$ cat src/rtl/uart_xmtr_fifo_if.sv
// Bus-side push handshake of the FIFO-fronted UART transmitter.
interface uart_xmtr_fifo_if #(
  parameter int WD_SIZE = 8
);
  logic [WD_SIZE-1:0] bus_data_i;
  logic               bus_vld_i;
  logic               bus_rdy_o;

  modport master (output bus_data_i, output bus_vld_i, input bus_rdy_o);
  modport slave  (input bus_data_i, input bus_vld_i, output bus_rdy_o);
endinterface

$ cat src/rtl/uart_xmtr_fifo.sv
// Asynchronous serial transmitter fed by a TX FIFO; frames stream back-to-back.
//   state | meaning
//   IDLE  | line high, waiting for a queued word
//   START | start bit (line low)
//   DATA  | data bits, LSB first
//   PAR   | parity bit (only when PARITY != 0)
//   STOP  | stop bit(s); pops the next word on the very last cycle
module uart_xmtr_fifo #(
  parameter int WD_SIZE      = 8,
  parameter int CLKS_PER_BIT = 16,
  parameter int FIFO_DEPTH   = 16,
  parameter int PARITY       = 0,
  parameter int STOP_BITS    = 1
) (
  input  logic                          clk,
  input  logic                          rst,
  uart_xmtr_fifo_if.slave               bus,
  output logic                          seri_data_o,
  output logic                          busy_o,
  output logic [$clog2(FIFO_DEPTH):0]   fifo_cnt_o
);
  localparam int AW  = $clog2(FIFO_DEPTH);
  localparam int CW  = AW + 1;
  localparam int BCW = $clog2(CLKS_PER_BIT);
  localparam int BIW = $clog2(WD_SIZE);
  localparam logic [BCW-1:0] BAUD_LAST = BCW'(CLKS_PER_BIT - 1);
  localparam logic [BIW-1:0] DATA_LAST = BIW'(WD_SIZE - 1);
  localparam logic [BIW-1:0] STOP_LAST = BIW'(STOP_BITS - 1);
  localparam logic [CW-1:0]  FULL_CNT  = CW'(FIFO_DEPTH);
  localparam logic           ODD_PAR   = (PARITY == 2);

  typedef enum logic [2:0] {IDLE, START, DATA, PAR, STOP} state_t;

  state_t               state_q, state_d;
  logic [WD_SIZE-1:0]   mem_q [FIFO_DEPTH];
  logic [AW-1:0]        wr_ptr_q, rd_ptr_q;
  logic [CW-1:0]        cnt_q, cnt_d;
  logic [BCW-1:0]       baud_q, baud_d;
  logic [BIW-1:0]       bit_q, bit_d;
  logic [WD_SIZE-1:0]   shift_q, shift_d;
  logic                 par_q, par_d;
  logic                 seri_q, seri_d;
  logic                 rdy, push, pop, empty, bit_end;
  logic [WD_SIZE-1:0]   head;

  assign rdy           = (cnt_q != FULL_CNT);
  assign bus.bus_rdy_o = rdy;
  assign push          = bus.bus_vld_i && rdy;
  assign empty         = (cnt_q == '0);
  assign head          = mem_q[rd_ptr_q];
  assign bit_end       = (baud_q == BAUD_LAST);

  always_ff @(posedge clk) begin
    if (push) mem_q[wr_ptr_q] <= bus.bus_data_i;
  end

  always_ff @(posedge clk) begin
    if (rst) begin
      state_q  <= IDLE;
      wr_ptr_q <= '0;
      rd_ptr_q <= '0;
      cnt_q    <= '0;
      baud_q   <= '0;
      bit_q    <= '0;
      shift_q  <= '0;
      par_q    <= 1'b0;
      seri_q   <= 1'b1;
    end else begin
      state_q <= state_d;
      if (push) wr_ptr_q <= wr_ptr_q + AW'(1);
      if (pop)  rd_ptr_q <= rd_ptr_q + AW'(1);
      cnt_q   <= cnt_d;
      baud_q  <= baud_d;
      bit_q   <= bit_d;
      shift_q <= shift_d;
      par_q   <= par_d;
      seri_q  <= seri_d;
    end
  end

  always_comb begin
    state_d = state_q;
    bit_d   = bit_q;
    shift_d = shift_q;
    par_d   = par_q;
    pop     = 1'b0;
    seri_d  = 1'b1;
    baud_d  = (state_q == IDLE || bit_end) ? '0 : baud_q + BCW'(1);
    case (state_q)
      IDLE: begin
        if (!empty) begin
          pop     = 1'b1;
          state_d = START;
          bit_d   = '0;
        end
      end
      START: begin
        seri_d = 1'b0;
        if (bit_end) begin
          state_d = DATA;
          bit_d   = '0;
        end
      end
      DATA: begin
        seri_d = shift_q[0];
        if (bit_end) begin
          shift_d = shift_q >> 1;
          if (bit_q == DATA_LAST) begin
            bit_d   = '0;
            state_d = (PARITY != 0) ? PAR : STOP;
          end else begin
            bit_d = bit_q + BIW'(1);
          end
        end
      end
      PAR: begin
        seri_d = par_q;
        if (bit_end) begin
          state_d = STOP;
          bit_d   = '0;
        end
      end
      STOP: begin
        if (bit_end) begin
          if (bit_q == STOP_LAST) begin
            bit_d = '0;
            if (!empty) begin
              pop     = 1'b1;
              state_d = START;
            end else begin
              state_d = IDLE;
            end
          end else begin
            bit_d = bit_q + BIW'(1);
          end
        end
      end
      default: state_d = IDLE;
    endcase
    // Parity is latched from the whole word as it leaves the FIFO.
    if (pop) begin
      shift_d = head;
      par_d   = (^head) ^ ODD_PAR;
    end
  end

  always_comb begin
    cnt_d = cnt_q;
    case ({push, pop})
      2'b10:   cnt_d = cnt_q + CW'(1);
      2'b01:   cnt_d = cnt_q - CW'(1);
      default: cnt_d = cnt_q;
    endcase
  end

  assign seri_data_o = seri_q;
  assign busy_o      = (state_q != IDLE);
  assign fifo_cnt_o  = cnt_q;
endmodule

$ cat src/flat_wrapper.sv
// flat-port wrapper written by rule: the top's interface ports become plain ports
module uart_xmtr_fifo_flat 
#(
  parameter int WD_SIZE      = 8,
  parameter int CLKS_PER_BIT = 16,
  parameter int FIFO_DEPTH   = 16,
  parameter int PARITY       = 0,
  parameter int STOP_BITS    = 1
)
  (clk, rst, seri_data_o, busy_o, fifo_cnt_o, bus_bus_data_i, bus_bus_vld_i, bus_bus_rdy_o);
  uart_xmtr_fifo_if #(.WD_SIZE(WD_SIZE)) bus_i ();
  input  logic clk;
  input  logic rst;
  output logic seri_data_o;
  output logic busy_o;
  output logic [$clog2(FIFO_DEPTH):0] fifo_cnt_o;
  input wire logic [$bits(bus_i.bus_data_i)-1:0] bus_bus_data_i;
  input wire logic [$bits(bus_i.bus_vld_i)-1:0] bus_bus_vld_i;
  output wire logic [$bits(bus_i.bus_rdy_o)-1:0] bus_bus_rdy_o;
  assign bus_i.bus_data_i = bus_bus_data_i;
  assign bus_i.bus_vld_i = bus_bus_vld_i;
  assign bus_bus_rdy_o = bus_i.bus_rdy_o;
  uart_xmtr_fifo #(.WD_SIZE(WD_SIZE), .CLKS_PER_BIT(CLKS_PER_BIT), .FIFO_DEPTH(FIFO_DEPTH), .PARITY(PARITY), .STOP_BITS(STOP_BITS)) u_core (.clk(clk), .rst(rst), .bus(bus_i), .seri_data_o(seri_data_o), .busy_o(busy_o), .fifo_cnt_o(fifo_cnt_o));
endmodule
$ cat config.mk
export PLATFORM = ihp-sg13g2
export DESIGN_NAME = uart_xmtr_fifo_flat
export DESIGN_NICKNAME = d
export VERILOG_FILES = /design/src/rtl/uart_xmtr_fifo_if.sv /design/src/rtl/uart_xmtr_fifo.sv /design/src/flat_wrapper.sv
export SDC_FILE = /design/constraint.sdc
export NUM_CORES = 1
export LEC_CHECK = 0
export ABC_AREA = 1
export BUFFER_PORTS_ARGS = -buffer_cell sg13g2_buf_2
export CAP_MARGIN = 20
export CORE_MARGIN = 24
export CORE_UTILIZATION = 32
export CTS_CLUSTER_DIAMETER = 80
export DETAILED_ROUTE_END_ITERATION = 16
export PLACE_DENSITY = 0.58
export SETUP_SLACK_MARGIN = 0.4
export SLEW_MARGIN = 10
export SYNTH_ARGS = -nofsm -noshare
export SYNTH_HDL_FRONTEND = slang
export SYNTH_SLANG_ARGS = --single-unit
$ cat constraint.sdc
create_clock -name clk -period 1.81 [get_ports clk]
set_clock_uncertainty 0.1 [all_clocks]
set_input_delay 0.4525 -clock clk [delete_from_list [all_inputs] [get_ports clk]]
set_output_delay 0.4525 -clock clk [all_outputs]
set_load 0.005 [all_outputs]
-- Yosys cells after proc, flatten, opt, wreduce, memory -nomap -nowiden
Memory sizes are Yosys's and may differ from the RTL's. A register that Yosys moved wholly into a read port is not among the register bits.
Cells that the tools add are included.
- equal/unequal tests: 17
- $add $sub $neg: 6
- mux-type cells: 29
- reductions and logical operators: 16
- operator list (cell ; number):
    2-to-1 mux 3 bit ; 13
    2-to-1 mux 8 bit ; 3
    case mux 3 bit (5 select lines) ; 1
    inequality test 2 x 1 -> 1 bit, second input constant ; 7
    adder 4 x 1 -> 4 bit, second input constant ; 3
    case mux 3 bit (4 select lines) ; 1
    case mux 5 bit (2 select lines) ; 1
    2-to-1 mux 4 bit ; 2
    XOR reduction 8 bit ; 1
    AND reduction 7 bit ; 1
    == test 3 x 2 -> 1 bit, second input constant ; 2
    == test 3 bit, second input constant ; 2
    zero test 3 bit ; 2
    2-to-1 mux 1 bit ; 6
    nonzero test 2 bit ; 3
    adder 5 x 1 -> 5 bit, second input constant ; 1
    zero test 5 bit ; 1
    inequality test 5 bit, second input constant ; 1
    AND reduction 5 bit ; 1
    subtractor 5 x 1 -> 5 bit, second input constant ; 1
    == test 4 bit, second input constant ; 1
    nonzero test 4 bit ; 1
    OR reduction 2 bit ; 2
    adder 3 x 1 -> 3 bit, second input constant ; 1
    other kinds (10) ; 10
- flip-flop bits (word level): 33
- memories: 1
- word-level logic and storage cells: 78
- RAM bits: 128
- output and inout port bits: 8
- input bits: 11
- memory list (name ; words ; width ; rd ports ; clocked after memory_dff ; wr ports ; line ; source):
    u_core.mem_q ; 16 ; 8 ; 1 ; 1 ; 1 ; uart_xmtr_fifo.sv:35 ; logic [WD_SIZE-1:0] mem_q [FIFO_DEPTH];

-- Logic depth before layout (Yosys ltp)
- depth after elaboration: 7
- gate-level depth with buffers: 18
- depth with buffers taken out: 16

-- Worst setup path before layout
Ideal clock, no wire load.
- path type: register -> register
- from: register u_core.cnt_q[0], in the netlist u_core.fifo_cnt_o[0]
- to: register u_core.cnt_q[4], in the netlist u_core.fifo_cnt_o[4]
- stages on the path, launching flop included: 14
- data arrival time: 1167 ps
- slack: 424 ps
- path buffers: 2
- required time: 1591 ps
- period minus slack after synthesis: 1386 ps
- cells stage by stage: dfrbpq_1 -> nand2b_2 -> nor3_2 -> nand2_2 -> nand2_2 -> buf_8 -> nand3_1 -> buf_4 -> nor2_2 -> a21oi_2 -> o21ai_1 -> nand3_1 -> nand2_1 -> nor2_1
- elaborated cells on any way between the ends: 13
- those cells by class: add/sub: 2; eq/ne: 3; mux: 5; reduce/logical: 3
- RTL lines (what ; line ; source):
    from (decl) ; uart_xmtr_fifo.sv:37 ; logic [CW-1:0] cnt_q, cnt_d;
    from (signal assigned) ; uart_xmtr_fifo.sv:72 ; cnt_q <= cnt_d;
    inequality test 5 bit * ; uart_xmtr_fifo.sv:46 ; assign rdy = (cnt_q != FULL_CNT);
    via bus_bus_rdy_o ; flat_wrapper.sv:19 ; output wire logic [$bits(bus_i.bus_rdy_o)-1:0] bus_bus_rdy_o;
    logical AND 1 bit * ; uart_xmtr_fifo.sv:48 ; assign push = bus.bus_vld_i && rdy;
    == test 2 x 1 -> 1 bit / == test 2 bit (equally long branches) ; uart_xmtr_fifo.sv:149 ; case ({push, pop})
    case mux 5 bit (2 select lines) / nonzero test 2 bit (equally long branches) ; n/a ;
Mark *: on every way through the listed nets, which the timed path passes. The rest lies on a longest branch.
A chain may end at the register's enable or synchronous reset.

==> results.py <==
metrics = {
    "power_and_ir_drop": {
        "power_density_nw_per_um2": 654,
        "pwr-share-comb": 0.280,
        "p_clk_frac": 0.280,
        "p_switching_mw": 3.55,
        "vdd_ir_drop_max_mv": 22.9,
        "intPower_mw": 10.2,
        "power.share.switching": 0.257,
        "seqPwrFrac": 0.440,
        "power_mw": 13.8,
        "p_leak_nw": 1800,
    },
    "global_routing": {
        "grt_usage": 0.0561,
        "overflow": 0,
        "grt_antenna_before_repair": 0,
        "grt_max_degree": 17,
        "grt_pass1_wl_um": 48100,
        "grt_pass1_vias": 7681,
    },
    "die": {
        "n_tap_cell": 0,
        "dieArea_um2": 72700,
        "start_util": 0.330,
        "die_h_um": 270,
        "io_pins": 19,
        "rows": 57,
        "coreArea_um2": 47700,
        "dieWidth_um": 270,
    },
    "clock_network": {
        "cts_buffers": 49,
        "hold_buffers": 0,
        "path_clk_slew_ps": 30,
        "clock-sinks": 165,
        "clockBufferDepth": 3,
        "cts_htree_levels": 5,
        "cts_root_buf": "buf_8",
        "clk_latency_ps": 370,
        "tritoncts": "done",
    },
    "layout": {
        "diodes": 0,
        "fin_area_um2": 21100,
        "utilization": 0.442,
        "final_cells": 1428,
        "syn_to_final_growth_pct": 34.2,
        "fin_nets": 1436,
        "drive_gt1_frac": 0.224,
    },
    "logic_synthesis": {
        "synth.mux.area_fraction": 0.00115,
        "yosys-top-cells-count": "nand2_1, dfrbpq_1, o21ai_1",
        "ys_types": 33,
        "synth_area_leaders": "dfrbpq_1, nand2_1, o21ai_1, nand3_1, inv_1",
        "synthesis.area_um2": 15700,
        "synthXorXnorAreaFrac": 0.00554,
        "synthCells": 1060,
        "synth.top_cell.area_share": 0.514,
        "synth_most_common_cell": "nand2_1",
        "seq_area_frac_synth": 0.514,
        "yosysTopAreaCell": "dfrbpq_1",
        "yosys_warnings": 1,
        "synth-seq-cells": 165,
        "synth_compound_area_frac": 0.115,
        "synth_comb_area_leader": "simple AND/OR/NAND/NOR gates",
        "syn_avg_cell_area_um2": 14.8,
        "synth_flop_cell": "dfrbpq_1",
        "yosys.area_share.simple": 0.285,
    },
    "detailed_routing": {
        "wl_metal2_um": 16900,
        "vias": 7722,
        "routed_wirelength_um": 32000,
        "drt_iter0_markers": 264,
        "drc_errors": 0,
        "final_antenna_net_count": 0,
        "avgViaCountPerCell": 5.41,
        "routed-wl-metal3_um": 14400,
        "wl_metal4_um": 691,
        "firstDrtPassIters": 5,
        "avgRoutedWirePerCell_um": 22.4,
    },
    "timing": {
        "fmax_ghz": 0.615,
        "min_period_ps": 1630,
        "final_hold_viol_count": 0,
        "final_max_slew_viol_count": 0,
        "fanout_violations": 1,
        "tightest_slew_ps": 348,
        "rsz0062_at_grt": "true",
        "setup_viol": 0,
        "tns_ps": 0,
        "fin_crit_sh": 0.898,
        "relSlewSlack": 0.861,
    },
    "flow_run": {
        "cap_violations": 0,
    },
    "placed_design": {
        "place_inst": 1283,
        "place_area_um2": 17200,
        "place_congestion": 0.475,
        "io_buffers": 18,
        "hpwlAfterDp_um": 22500,
    },
    "setup_path": {
        "crit_chain": "buf_16, buf_16, buf_8, nand2_1, nand3_1, nand3_1, nor2b_2, nor2_2, nand2_2, nand2_2, xnor2_1, nand2_1, nor2b_1, nor2b_1",
        "path_max_fanout": 8,
        "cp-start-kind": "flip-flop",
        "slowest_delay_ps": 200,
        "worstPathArrival_ps": 1770,
        "critPathCaptureType": "flip-flop",
        "required_ps": 1960,
        "crit_buf_inv": 3,
        "timing_worst_setup_path_type": "reg -> reg",
        "crit_family": "simple AND/OR/NAND/NOR gates",
        "slowest_stage": "dfrbpq_2",
    },
    "status": {
        "outcome": "finished, violations left",
        "violations": "max-fanout violations",
    },
    "hold_path": {
        "hold_path_class": "in -> reg",
    },
}
## worst register-to-register path: cells and delay by family, from the launching register on
| kind | cells | stage delay (ps) |
|---|---|---|
| AND/OR/NAND/NOR | 10 | 810 |
| buffers and inverters | 3 | 260 |
| flip-flops | 1 | 200 |
| XOR/XNOR | 1 | 120 |
## power groups by stage
| stage | combinational [mW] | clock [mW] | sequential (mW) |
|---|---|---|---|
| floorplan | 2.17 | 0 | 6.01 |
| global placement | 2.86 | 0 | 6.08 |
| detailed placement | 2.89 | 0 | 6.09 |
| CTS | 3.32 | 3.91 | 6.05 |
| global route | 4.28 | 4.08 | 6.11 |
| finish | 3.86 | 3.87 | 6.07 |
## final cells by class
| class | count | area [µm²] |
|---|---|---|
| clock buffers | 49 | 1500 |
| multi-input cells | 749 | 6750 |
| fillers | 2909 | 26600 |
| tie cells | 165 | 1200 |
| clock inverters | 5 | 27.2 |
| repair buffers | 212 | 3000 |
| flip-flops and latches | 165 | 8100 |
| inverters | 83 | 510 |
## flip-flops by register name (all words and copies together) (netlist names), named ones only
register / count
u_core.shift_q: 8
u_core.bit_q: 3
u_core.state_q: 3
u_core.rd_ptr_q: 4
u_core.fifo_cnt_o: 5
u_core.baud_q: 4
u_core.par_q: 1
u_core.wr_ptr_q: 4
u_core.mem_q: 128
u_core.seri_data_o: 1
## cell usage in the layout (no fill, tap or decap), types with 56 or more instances in the layout
cell,synthesis,layout
inv_1,76,77
buf_8,7,81
nand2_1,287,226
nand2_2,18,79
buf_1,19,84
tiehi,1,165
dfrbpq_1,165,155
nand3_1,82,82
buf_2,18,56
o21ai_1,151,151
## timing repair
action	CTS	global route
setup buffers	46	45
resized for setup	94	175
pin swaps	36	44
setup endpoints to repair	117	144
## metrics by stage
stage	setup WS [ps]	hold WS, ps
floorplan	424	156
global placement	106	172
detailed placement	76.6	171
CTS	259	133
global route	68.2	123
finish	184	158
## path summary, 6_finish.rpt
check,startpoint,endpoint,slack (ps),cells past startpoint
setup / recovery,flip-flop,u_core.par_q,180,14
hold / removal,bus_bus_data_i[0],u_core.mem_q[3][0],160,3
setup reg to reg,flip-flop,u_core.par_q,180,14
hold reg to reg,u_core.baud_q[0],u_core.baud_q[0],160,1
## layer usage
layer   track usage  vias up  part of all wire
Metal1            -     4134                 -
Metal2        0.129     3470              0.53
Metal5            0        -                 0
Metal3       0.0975      118              0.45
Metal4     0.000591        0             0.022
## logic make-up (layout without fill, tap and decap cells)
kind of cell    count (synthesis)  after routing
simple gates                  546            546
compound gates                196            196
flops                         165            165
buf+inv                       145            349
xor+xnor                        6              6
other cells                     1            165
mux                             1              1
No activity file was read; power rests on OpenSTA's default activity.
